===== config.mk =====
export PLATFORM = ihp-sg13g2
export DESIGN_NAME = codificador_botoes_fila_flat
export DESIGN_NICKNAME = d
export VERILOG_FILES = /design/src/rtl/codificador_botoes_fila_if.sv /design/src/rtl/codificador_botoes_fila.sv /design/src/flat_wrapper.sv
export SDC_FILE = /design/constraint.sdc
export NUM_CORES = 1
export LEC_CHECK = 0
export BUFFER_PORTS_ARGS = -buffer_cell sg13g2_buf_2
export CAP_MARGIN = 5
export CELL_PAD_IN_SITES_DETAIL_PLACEMENT = 1
export CELL_PAD_IN_SITES_GLOBAL_PLACEMENT = 1
export CORE_ASPECT_RATIO = 0.7
export CORE_MARGIN = 24
export CORE_UTILIZATION = 49
export DETAILED_ROUTE_END_ITERATION = 7
export PLACE_DENSITY = 0.77
export SLEW_MARGIN = 20
export SYNTH_ARGS = -nofsm -noshare
export SYNTH_HDL_FRONTEND = slang
export SYNTH_SLANG_ARGS = --single-unit

===== constraint.sdc =====
create_clock -name clk -period 1.4 [get_ports clk]
set_input_delay 0.07 -clock clk [delete_from_list [all_inputs] [get_ports clk]]
set_output_delay 0.07 -clock clk [all_outputs]
set_load 0.05 [all_outputs]

===== src/rtl/codificador_botoes_fila_if.sv =====
// Consumer-side bus of the button encoder: show-ahead FIFO head, status flags and pop strobe.
interface codificador_botoes_fila_if #(parameter int W = 2);
   logic         ler;
   logic [W-1:0] codigo;
   logic         valido;
   logic         cheio;
   logic         multiplo;
   logic         descartado;

   modport master (input ler, output codigo, valido, cheio, multiplo, descartado);
   modport slave  (output ler, input codigo, valido, cheio, multiplo, descartado);
endinterface


===== src/rtl/codificador_botoes_fila.sv =====
// Debounced N-button encoder: sync + debounce per channel, press-edge encoding,
// show-ahead FIFO of codes with simultaneous-press and overflow flags.
module codificador_botoes_fila #(
   parameter int N_BOTOES        = 4,
   parameter int DEBOUNCE_CICLOS = 4,
   parameter int FIFO_PROF       = 4,
   parameter bit ATIVO_BAIXO     = 1'b1
) (
   input  logic                  clk,
   input  logic                  rst_n,
   input  logic [N_BOTOES-1:0]   botoes,
   codificador_botoes_fila_if.master fila
);
   localparam int W  = $clog2(N_BOTOES);
   localparam int PW = $clog2(FIFO_PROF);
   localparam int CW = $clog2(DEBOUNCE_CICLOS + 1);

   logic [N_BOTOES-1:0] botoes_int_s;
   logic [N_BOTOES-1:0] s1_r, s2_r, estavel_r, estavel_d_r;
   logic [CW-1:0]       cnt_r [N_BOTOES];
   logic [N_BOTOES-1:0] pressao_s;
   logic                um_s, multi_s, push_s, pop_s, push_ok_s, cheio_s, vazio_s;
   logic [W-1:0]        codigo_novo_s;
   logic [W-1:0]        mem_r [FIFO_PROF];
   logic [PW-1:0]       wr_ptr_r, rd_ptr_r;
   logic [PW:0]         ocup_r;
   logic                multiplo_r, descartado_r;

   assign botoes_int_s = ATIVO_BAIXO ? ~botoes : botoes;

   // Synchroniser chain, debounce counters and stable-level history.
   always_ff @(posedge clk or negedge rst_n) begin
      if (!rst_n) begin
         s1_r        <= '0;
         s2_r        <= '0;
         estavel_r   <= '0;
         estavel_d_r <= '0;
         for (int i = 0; i < N_BOTOES; i++) cnt_r[i] <= '0;
      end else begin
         s1_r        <= botoes_int_s;
         s2_r        <= s1_r;
         estavel_d_r <= estavel_r;
         for (int i = 0; i < N_BOTOES; i++) begin
            if (s2_r[i] == estavel_r[i]) begin
               cnt_r[i] <= '0;
            end else if (cnt_r[i] == CW'(DEBOUNCE_CICLOS - 1)) begin
               estavel_r[i] <= s2_r[i];
               cnt_r[i]     <= '0;
            end else begin
               cnt_r[i] <= cnt_r[i] + CW'(1);
            end
         end
      end
   end

   assign pressao_s = estavel_r & ~estavel_d_r;

   // Count press edges (one vs. several) and encode the single-press channel.
   always_comb begin
      um_s          = 1'b0;
      multi_s       = 1'b0;
      codigo_novo_s = '0;
      for (int i = 0; i < N_BOTOES; i++) begin
         multi_s       = multi_s | (pressao_s[i] & um_s);
         um_s          = um_s | pressao_s[i];
         codigo_novo_s = pressao_s[i] ? W'(N_BOTOES - 1 - i) : codigo_novo_s;
      end
   end

   assign vazio_s   = (ocup_r == '0);
   assign cheio_s   = (ocup_r == (PW+1)'(FIFO_PROF));
   assign push_s    = um_s & ~multi_s;
   assign pop_s     = fila.ler & ~vazio_s;
   // A full FIFO still accepts a push when the same cycle frees a slot.
   assign push_ok_s = push_s & (~cheio_s | pop_s);

   // FIFO pointers, occupancy and the one-cycle event flags.
   always_ff @(posedge clk or negedge rst_n) begin
      if (!rst_n) begin
         wr_ptr_r     <= '0;
         rd_ptr_r     <= '0;
         ocup_r       <= '0;
         multiplo_r   <= 1'b0;
         descartado_r <= 1'b0;
      end else begin
         multiplo_r   <= multi_s;
         descartado_r <= push_s & cheio_s & ~pop_s;
         if (push_ok_s) wr_ptr_r <= wr_ptr_r + PW'(1);
         if (pop_s)     rd_ptr_r <= rd_ptr_r + PW'(1);
         case ({push_ok_s, pop_s})
            2'b10:   ocup_r <= ocup_r + (PW+1)'(1);
            2'b01:   ocup_r <= ocup_r - (PW+1)'(1);
            default: ocup_r <= ocup_r;
         endcase
      end
   end

   // Code storage; contents are only observed through a non-zero occupancy.
   always_ff @(posedge clk) begin
      if (push_ok_s) mem_r[wr_ptr_r] <= codigo_novo_s;
   end

   assign fila.codigo     = vazio_s ? '0 : mem_r[rd_ptr_r];
   assign fila.valido     = ~vazio_s;
   assign fila.cheio      = cheio_s;
   assign fila.multiplo   = multiplo_r;
   assign fila.descartado = descartado_r;
endmodule


===== src/flat_wrapper.sv =====
// flat-port wrapper written by rule: the top's interface ports become plain ports
module codificador_botoes_fila_flat 
#(
   parameter int N_BOTOES        = 4,
   parameter int DEBOUNCE_CICLOS = 4,
   parameter int FIFO_PROF       = 4,
   parameter bit ATIVO_BAIXO     = 1'b1
)
  (clk, rst_n, botoes, fila_ler, fila_codigo, fila_valido, fila_cheio, fila_multiplo, fila_descartado);
  codificador_botoes_fila_if #(.W(2)) fila_i ();
  input  logic clk;
  input  logic rst_n;
  input  logic [N_BOTOES-1:0] botoes;
  input wire logic [$bits(fila_i.ler)-1:0] fila_ler;
  output wire logic [$bits(fila_i.codigo)-1:0] fila_codigo;
  output wire logic [$bits(fila_i.valido)-1:0] fila_valido;
  output wire logic [$bits(fila_i.cheio)-1:0] fila_cheio;
  output wire logic [$bits(fila_i.multiplo)-1:0] fila_multiplo;
  output wire logic [$bits(fila_i.descartado)-1:0] fila_descartado;
  assign fila_i.ler = fila_ler;
  assign fila_codigo = fila_i.codigo;
  assign fila_valido = fila_i.valido;
  assign fila_cheio = fila_i.cheio;
  assign fila_multiplo = fila_i.multiplo;
  assign fila_descartado = fila_i.descartado;
  codificador_botoes_fila #(.N_BOTOES(N_BOTOES), .DEBOUNCE_CICLOS(DEBOUNCE_CICLOS), .FIFO_PROF(FIFO_PROF), .ATIVO_BAIXO(ATIVO_BAIXO)) u_core (.clk(clk), .rst_n(rst_n), .botoes(botoes), .fila(fila_i));
endmodule

==> flow_metrics.env, run 1 <==
export IMPL_grt_use_metal4=0
export IMPL_cts_buffers_inserted=9
export IMPL_cts_tree="done"
export IMPL_grt_pass1_vias=1340
export IMPL_rsz0062_at_grt="false"
export IMPL_cts_root_buf="buf_4"
export IMPL_p_total_uw=4360
export IMPL_status="finished, final reports clean"
export IMPL_grt_pass1_wl_mm=8.74
export IMPL_ir_drop_v=0.00509
export IMPL_die_area_um2=17500
export IMPL_clk_latency_ns=0.23
export IMPL_io_buffers=12
export IMPL_max_freq_ghz=0.773
export IMPL_clock_sinks=45
export IMPL_grt_total_usage=0.0453
export IMPL_hold_viol=0
export IMPL_post_place_ws_ns=0.0215
export IMPL_overflow=0
export IMPL_synth_cell_types=27
export IMPL_critPathLaunchType="register"
export IMPL_drtIter0Drc=95
export IMPL_wl_metal3_mm=1.99
export IMPL_antenna_diode_count=0
export IMPL_antenna_found_initial=0
export IMPL_setup_viol=0
export IMPL_fill_cells=385
export IMPL_core_um2=6450
export IMPL_chipWidth_um=148
export IMPL_syn_to_final_growth_pct=12.5
export IMPL_slew_headroom=0.865
export IMPL_tightest_slew_ns=0.338
export IMPL_period_needed_ns=1.29
export IMPL_grt_busiest_layer="Metal2"
export IMPL_hold_slack_ns=0.0548
export IMPL_ys_seq_elements=45
export IMPL_grt_use_metal3=0.0638
export IMPL_finalInstanceArea_um2=3880
export IMPL_crit_required_ns=1.51
export IMPL_fin_worst_skew_ns=0.00620
export IMPL_clockBufferDepth=2
export IMPL_remaining_drc_errors=0
export IMPL_wl_metal2_mm=3.05
export IMPL_max_cap_violations=0
export IMPL_h_tree_depth=3
export IMPL_critPathMaxFanout=5
export IMPL_wl_metal4_um=42
export IMPL_vias=1196
export IMPL_post_route_period_util=0.924
export IMPL_yosys_warnings=1
export IMPL_grt_max_degree=9
export IMPL_die_h_um=118
export IMPL_setup_ws_ns=0.107
export IMPL_drt_total_wl_mm=5.12
export IMPL_wl_per_cell_um=25.5
export IMPL_yosysSeqAreaShare=0.638
export IMPL_gr_usage_metal2=0.124
export IMPL_drive_gt1_frac=0.164
export IMPL_multiInputGateArea_um2=1180
export IMPL_r2r_slack_ns=0.11
export IMPL_path_clk_slew_ns=0.04
export IMPL_ios=13
export IMPL_dp_hpwl_mm=3.89
export IMPL_power_density_nw_per_um2=1120
export IMPL_critPathCaptureType="register"
export IMPL_start_util=0.536
export IMPL_seq_area_um2=2200
export IMPL_synthCells=159
export IMPL_place_area_um2=3660
export IMPL_netlist_area_um2=3450
export IMPL_avgSynthCellArea_um2=21.7
export IMPL_worst_hold_path_type="input port to register"
export IMPL_finalSetupTns_ns=0
export IMPL_finalWeightedCongestion=0.453
export IMPL_fin_nets=207
export IMPL_via_per_inst=5.95
export IMPL_num_rows=17
export IMPL_p_leak_uw=0.164
export IMPL_ant_nets=0
export IMPL_worstPathArrival_ns=1.41
export IMPL_nWellTaps=0
export IMPL_fanout_violations=0
export IMPL_dr_pass1_iters=4
export IMPL_timing_worst_setup_path_type="register to register"
export IMPL_drv_slew=0
state kept, by name (all words and copies together) (netlist names):
signal,cells
u_core.rd_ptr_r,2
u_core.ocup_r,3
u_core.fila.multiplo,1
u_core.estavel_r,4
u_core.cnt_r,12
u_core.s2_r,4
u_core.s1_r,4
u_core.fila.descartado,1
u_core.estavel_d_r,4
u_core.mem_r,8
u_core.wr_ptr_r,2
layout make-up:
cell class | instances | area share
Clock buffer | 9 | 0.0336
Clock inverter | 3 | 0.00421
Inverter | 7 | 0.00981
Multi-Input combinational cell | 103 | 0.305
Sequential cell | 45 | 0.568
Tie cell | 8 | 0.0150
Timing Repair Buffer | 26 | 0.0645
cells in the final DEF (no fill, tap or decap), types with 5 or more instances in the layout:
cell type,n
inv_1,10
buf_2,14
nand2b_1,5
buf_1,8
buf_4,9
nor2_1,23
dfrbpq_1,45
nand2_1,13
tiehi,8
mux2_1,11
xnor2_1,15
report_power, final:
part           switching (uW)  total (uW)  internal [uW]
sequential                217        2540           2320
combinational             661        1310            649
clock                     277         520            242
total                    1160        4360           3210
logic make-up (layout without fill, tap and decap cells):
kind of cell    count (synthesis)  in the layout  synth area share
mux                            15             15            0.0914
other cells                     1              8           0.00210
flops                          45             45             0.638
xor+xnor                       16             16            0.0673
simple gates                   62             62             0.151
compound gates                 10             10            0.0305
buf+inv                        10             45            0.0194
routing by layer:
metal   vias to the layer above  share of wire
Metal3                       12           0.39
Metal4                        2         0.0082
Metal5                        -         0.0061
Metal2                      542           0.60
Metal1                      640              -
repair_timing:
item	CTS	global route
hold buffers	4	0
gates resized for setup	0	3
setup buffers	0	0
hold endpoints to repair	4	0
setup endpoints to repair	0	3
worst max-delay path, cell delays in order, from the launching register on:
cell      delay [ns]
dfrbpq_1        0.22
nor2b_2         0.18
xnor2_1         0.12
a22oi_1         0.12
nand2b_1        0.16
nor3_1          0.18
mux2_1          0.20
cells in the mapped netlist:
cell type   n  area [um^2]
nor2_2      2         21.8
or2_2       1         10.9
nand3_1     1         9.07
a21oi_1     3         27.2
dfrbpq_1   45         2200
mux2_2      2         39.9
and2_1      4         36.3
a221oi_1    2         29.0
xnor2_1    15          218
nand2b_1    5         45.4
tiehi       1         7.26
mux2_1     11          200
o21ai_1     3         27.2
nor3_1      5         45.4
and4_2      1         16.3
xor2_1      1         14.5
inv_1       7         38.1
buf_1       2         14.5
mux4_1      2         76.2
a22oi_1     2         21.7
nor2b_1     3         27.2
nor2b_2     2         25.4
nand3b_1    1         12.7
or2_1       1         9.07
buf_4       1         14.5
nor2_1     23          167
nand2_1    13         94.3
path summary, 6_finish.rpt:
kind / from / to / depth (start not counted)
setup / recovery: u_core.estavel_r[0] / u_core.mem_r[2][0] / 6
hold / removal: fila_ler / u_core.rd_ptr_r[0] / 3
setup reg to reg: u_core.estavel_r[0] / u_core.mem_r[2][0] / 6
hold reg to reg: u_core.s1_r[3] / u_core.s2_r[3] / 0
max in group asynchronous: rst_n / u_core.cnt_r[8] / 3
min in group asynchronous: rst_n / u_core.cnt_r[4] / 1
through the flow:
stage	utilization	cells
2_1_floorplan	-	166
3_3_place_gp	0.567	185
3_5_place_dp	0.567	185
4_1_cts	0.600	201
5_1_grt	0.602	201
6_report	0.602	201
Power figures use the tool's default switching activity.
==> run 2: changes to the inputs <==
--- a/config.mk
+++ b/config.mk
@@ -10,10 +10,9 @@
 export CELL_PAD_IN_SITES_DETAIL_PLACEMENT = 1
 export CELL_PAD_IN_SITES_GLOBAL_PLACEMENT = 1
 export CORE_ASPECT_RATIO = 0.7
-export CORE_MARGIN = 24
 export CORE_UTILIZATION = 49
 export DETAILED_ROUTE_END_ITERATION = 7
-export PLACE_DENSITY = 0.77
+export PLACE_DENSITY_LB_ADDON = 0.15
 export SLEW_MARGIN = 20
 export SYNTH_ARGS = -nofsm -noshare
 export SYNTH_HDL_FRONTEND = slang
==> flow_metrics.env, run 2 (same netlist as run 1, synthesis figures left out) <==
export IMPL_dp_hpwl_mm=3.60
export IMPL_tightest_slew_ns=0.358
export IMPL_grt_total_usage=0.0515
export IMPL_p_switching_uw=1170
export IMPL_crit_required_ns=1.51
export IMPL_seqPwrFrac=0.577
export IMPL_worstPathArrival_ns=1.42
export IMPL_fin_worst_skew_ns=0.00188
export IMPL_crit_buf_inv=0
export IMPL_grt_max_degree=9
export IMPL_swShare=0.265
export IMPL_reg2regPathDepth=6
export IMPL_cpLargestDelayFamily="simple AND/OR/NAND/NOR gates"
export IMPL_finalInstanceArea_um2=3910
export IMPL_crit_slowest_cell="dfrbpq_2"
export IMPL_critPathLaunchType="register"
export IMPL_critPathCaptureType="register"
export IMPL_place_area_um2=3640
export IMPL_regMostFlops="u_core.cnt_r"
export IMPL_layout_common_cells="43 x dfrbpq_1, 23 x nor2_1, 15 x xnor2_1, 13 x nand2_1, 13 x buf_2"
export IMPL_finalWeightedCongestion=0.460
export IMPL_status="finished, final reports clean"
export IMPL_drv_slew=0
export IMPL_overflow=0
export IMPL_remaining_drc_errors=0
export IMPL_ios=13
export IMPL_cts_root_buf="buf_4"
export IMPL_r2r_slack_ns=0.09
export IMPL_period_needed_ns=1.31
export IMPL_num_rows=18
export IMPL_via_per_inst=5.80
export IMPL_fanout_violations=0
export IMPL_core_um2=6790
export IMPL_h_tree_depth=3
export IMPL_layout_commonest_cell="dfrbpq_1"
export IMPL_timing_rr_end="u_core.mem_r[2][1]"
export IMPL_critPathMaxFanout=6
export IMPL_die_h_um=105
export IMPL_reg_largest_list="u_core.cnt_r x12, u_core.mem_r x8"
export IMPL_clockBufferDepth=2
export IMPL_crit_chain="nor2b_2 -> xnor2_1 -> a22oi_1 -> nand2b_1 -> nor3_2 -> mux2_1"
export IMPL_cp_depth=6
export IMPL_vias=1178
export IMPL_cts_tree="done"
export IMPL_p_leak_uw=0.184
export IMPL_max_freq_ghz=0.761
export IMPL_combinationalPowerShare=0.308
export IMPL_wl_per_cell_um=24.3
export IMPL_post_route_period_util=0.938
export IMPL_drtIter0Drc=37
export IMPL_cts_buffers_inserted=9
export IMPL_place_inst=183
export IMPL_chipWidth_um=135
export IMPL_drt_total_wl_mm=4.93
export IMPL_drive_gt1_frac=0.177
export IMPL_r2r_start="u_core.estavel_r[0]"
export IMPL_syn_to_final_growth_pct=13.3
export IMPL_clk_latency_ns=0.22
export IMPL_start_util=0.508
export IMPL_power_density_nw_per_um2=1130
export IMPL_timing_worst_setup_path_type="register to register"
export IMPL_max_cap_violations=0
export IMPL_clock_sinks=45
export IMPL_fin_util=0.576
export IMPL_hold_viol=0
export IMPL_antenna_diode_count=0
export IMPL_slowest_delay_ns=0.21
export IMPL_ir_drop_v=0.0118
export IMPL_slew_headroom=0.857
export IMPL_clockPowerShare=0.115
export IMPL_grt_pass1_wl_mm=7.83
export IMPL_worst_hold_path_type="input port to register"
export IMPL_fin_nets=209
export IMPL_ant_nets=0
export IMPL_io_buffers=12
export IMPL_p_total_uw=4410
export IMPL_largest_reg_flops=12
export IMPL_die_area_um2=14200
export IMPL_p_int_uw=3240
export IMPL_nWellTaps=0
export IMPL_grt_pass1_vias=1253
export IMPL_path_clk_slew_ns=0.04
export IMPL_startpoint="u_core.estavel_r[0]"
export IMPL_dr_pass1_iters=4
export IMPL_endpoint="u_core.mem_r[2][1]"
export IMPL_antenna_found_initial=0
export IMPL_setup_viol=0
export IMPL_stdcell_count=203
run 2: cell count changes in the layout (fill, tap and decap cells not counted):
cell	before	now
buf_1	8	10
dfrbpq_1	45	43
dfrbpq_2	0	2
buf_2	14	13
buf_4	9	10
nor3_1	4	3
nor3_2	1	2
run 2: layer usage:
| layer | global-route usage | wire length [um] |
|---|---|---|
| Metal5 | 0 | 0 |
| Metal4 | 0 | 100 |
| Metal3 | 0.0770 | 1960 |
| Metal2 | 0.136 | 2880 |
run 2: stage by stage:
step	setup TNS (ns)	setup WS, ns	hold slack [ns]
after floorplan	0	0.206	0.121
after global placement	0	0.0722	0.180
after detailed placement	0	0.0177	0.181
after CTS	0	0.0127	0.0484
after global routing	-0.00252	-0.00252	0.0434
final	0	0.0867	0.0542
run 2: worst min path at each step:
stage / startpoint / cells past startpoint / end
after global routing: fila_ler / 3 / u_core.rd_ptr_r[0]
after detailed placement: botoes[0] / 2 / u_core.s1_r[0]
after global placement: botoes[0] / 2 / u_core.s1_r[0]
after floorplan: botoes[0] / 1 / u_core.s1_r[0]
final: fila_ler / 3 / u_core.rd_ptr_r[0]
after CTS: fila_ler / 3 / u_core.rd_ptr_r[0]
run 2: area by class of cell:
cell class | count | area (um^2)
flip-flops and latches | 45 | 2210
inverters | 7 | 38.1
clock inverters | 3 | 16.3
clock buffers | 9 | 131
multi-input cells | 103 | 1190
tie cells | 8 | 58.1
repair buffers | 28 | 270
fillers | 410 | 2880
run 2: what timing repair did:
action,in CTS,in global routing
hold endpoints to repair,4,0
setup buffers,0,4
gates resized for setup,0,7
hold buffers,4,0
setup endpoints to repair,0,10
run 2: worst register-to-register path, stage delays in order, from the launching register on:
cell and delay, ns:
dfrbpq_2 0.21, nor2b_2 0.16, xnor2_1 0.12, a22oi_1 0.17, nand2b_1 0.20, nor3_2 0.15, mux2_1 0.19
run 2: power groups by stage:
stage | Clock, uW | Combinational (uW) | Sequential (uW)
after global placement | 0 | 1210 | 2540
after global routing | 574 | 1490 | 2590
after floorplan | 0 | 1030 | 2510
after CTS | 522 | 1290 | 2540
after detailed placement | 0 | 1270 | 2560
final | 505 | 1360 | 2550
==> run 3: changes to the inputs <==
--- a/config.mk
+++ b/config.mk
@@ -12,7 +12,7 @@
 export CORE_ASPECT_RATIO = 0.7
 export CORE_UTILIZATION = 49
 export DETAILED_ROUTE_END_ITERATION = 7
-export PLACE_DENSITY_LB_ADDON = 0.15
+export PLACE_DENSITY_LB_ADDON = 0.1
 export SLEW_MARGIN = 20
 export SYNTH_ARGS = -nofsm -noshare
 export SYNTH_HDL_FRONTEND = slang
==> flow_metrics.env, run 3 (same netlist as run 1, synthesis figures left out) <==
export IMPL_timing_worst_setup_path_type="register to register"
export IMPL_stdcell_count=205
export IMPL_rsz0062_at_grt="false"
export IMPL_h_tree_depth=3
export IMPL_critPathMaxFanout=5
export IMPL_period_needed_ns=1.28
export IMPL_syn_to_final_growth_pct=13.8
export IMPL_post_route_period_util=0.916
export IMPL_num_rows=18
export IMPL_fin_nets=211
export IMPL_wl_metal4_um=59
export IMPL_fanout_violations=0
export IMPL_drv_slew=0
export IMPL_grt_pass1_wl_mm=7.84
export IMPL_tightest_slew_ns=0.306
export IMPL_highest_layer="Metal4"
export IMPL_die_area_um2=14200
export IMPL_r2r_start="u_core.estavel_r[1]"
export IMPL_hold_viol=0
export IMPL_overflow=0
export IMPL_clock_sinks=45
export IMPL_dp_hpwl_mm=3.56
export IMPL_worst_hold_path_type="input port to asynchronous set/reset pin"
export IMPL_setup_ws_ns=0.118
export IMPL_layout_common_cells="45 x dfrbpq_1, 23 x nor2_1, 15 x xnor2_1, 13 x nand2_1"
export IMPL_grt_total_usage=0.0507
export IMPL_io_buffers=12
export IMPL_cts_buffers_inserted=9
export IMPL_max_cap_violations=0
export IMPL_layout_commonest_cell="dfrbpq_1"
export IMPL_antenna_found_initial=0
export IMPL_start_util=0.508
export IMPL_grt_pass1_vias=1272
export IMPL_nWellTaps=0
export IMPL_drtIter0Drc=39
export IMPL_startpoint="u_core.estavel_r[1]"
export IMPL_cts_tree="done"
export IMPL_crit_required_ns=1.49
export IMPL_setup_viol=0
export IMPL_finalWeightedCongestion=0.467
export IMPL_slew_headroom=0.878
export IMPL_reg_largest_list="u_core.cnt_r x12, u_core.mem_r x8"
export IMPL_largest_reg_flops=12
export IMPL_dr_pass1_iters=4
export IMPL_regMostFlops="u_core.cnt_r"
export IMPL_remaining_drc_errors=0
export IMPL_grt_max_degree=9
export IMPL_wl_metal3_mm=2.07
export IMPL_antenna_diode_count=0
export IMPL_chipWidth_um=135
export IMPL_core_um2=6790
export IMPL_worstPathArrival_ns=1.37
export IMPL_wl_per_cell_um=23.4
export IMPL_fin_worst_skew_ns=0.00305
export IMPL_status="finished, final reports clean"
export IMPL_wl_metal2_mm=2.66
export IMPL_drive_gt1_frac=0.161
export IMPL_ant_nets=0
export IMPL_critPathCaptureType="register"
export IMPL_clk_latency_ns=0.23
export IMPL_via_per_inst=5.76
export IMPL_clockBufferDepth=2
export IMPL_max_freq_ghz=0.780
export IMPL_cts_root_buf="buf_4"
export IMPL_path_clk_slew_ns=0.04
export IMPL_p_total_uw=4460
export IMPL_vias=1180
export IMPL_ir_drop_v=0.00540
export IMPL_ios=13
export IMPL_die_h_um=105
export IMPL_finalSetupTns_ns=0
export IMPL_p_leak_uw=0.184
export IMPL_place_inst=184
export IMPL_power_density_nw_per_um2=1140
export IMPL_critPathLaunchType="register"
export IMPL_post_place_ws_ns=0.0121
export IMPL_drt_total_wl_mm=4.79
==> run 3: cell types whose count changed in the layout (fill, tap and decap cells not counted), sizes merged <==
cell,previous run,this run
buf,33,35
==> run 3: stage by stage <==
step,area (um^2),utilization,hold slack (ns)
2_1_floorplan,3500,-,0.121
3_5_place_dp,3650,0.537,0.181
5_1_grt,3930,0.578,0.0545
4_1_cts,3860,0.569,0.0651
6_report,3930,0.578,0.0629
3_3_place_gp,3650,0.537,0.179
==> run 3: critical path, cell delays in order (launching register included) <==
cell      delay, ns
dfrbpq_1       0.22
nor2b_2        0.17
xnor2_1        0.11
a22oi_1        0.11
buf_4          0.11
buf_8          0.08
nor3_1         0.17
nor3_1         0.09
a221oi_1       0.09
==> run 3: routing by layer <==
layer   vias to the layer above  GRT usage
Metal5                        -          0
Metal4                        0          0
Metal3                       15     0.0803
Metal2                      523      0.128
Metal1                      642          -
==> run 3: final cells by class <==
| type | count | area, um^2 |
|---|---|---|
| Clock buffer | 9 | 131 |
| Clock inverter | 3 | 16.3 |
| Fill cell | 413 | 2860 |
| Inverter | 7 | 38.1 |
| Multi-Input combinational cell | 103 | 1180 |
| Sequential cell | 45 | 2200 |
| Tie cell | 8 | 58.1 |
| Timing Repair Buffer | 30 | 299 |
==> run 3: timing repair <==
action | CTS | global route
hold buffers | 4 | 0
setup buffers | 0 | 5
hold endpoints to repair | 4 | 0
pin swaps | 0 | 1
gates resized for setup | 1 | 3
endpoints found under the setup margin | 1 | 2
==> run 3: path summary, 6_finish.rpt <==
check	end	slack, ns	cells after the start
min	u_core.ocup_r[1]	0.06	1
max reg2reg	u_core.ocup_r[1]	0.12	8
max	u_core.ocup_r[1]	0.12	8
min in group clk	u_core.fila.descartado	0.10	3
max in group asynchronous	u_core.fila.multiplo	1.04	2
min reg2reg	u_core.s2_r[3]	0.19	0
==> run 3: power breakdown <==
part / internal, uW / switching (uW)
Clock: 242 / 270
Combinational: 753 / 668
Sequential: 2320 / 211
Total: 3310 / 1150
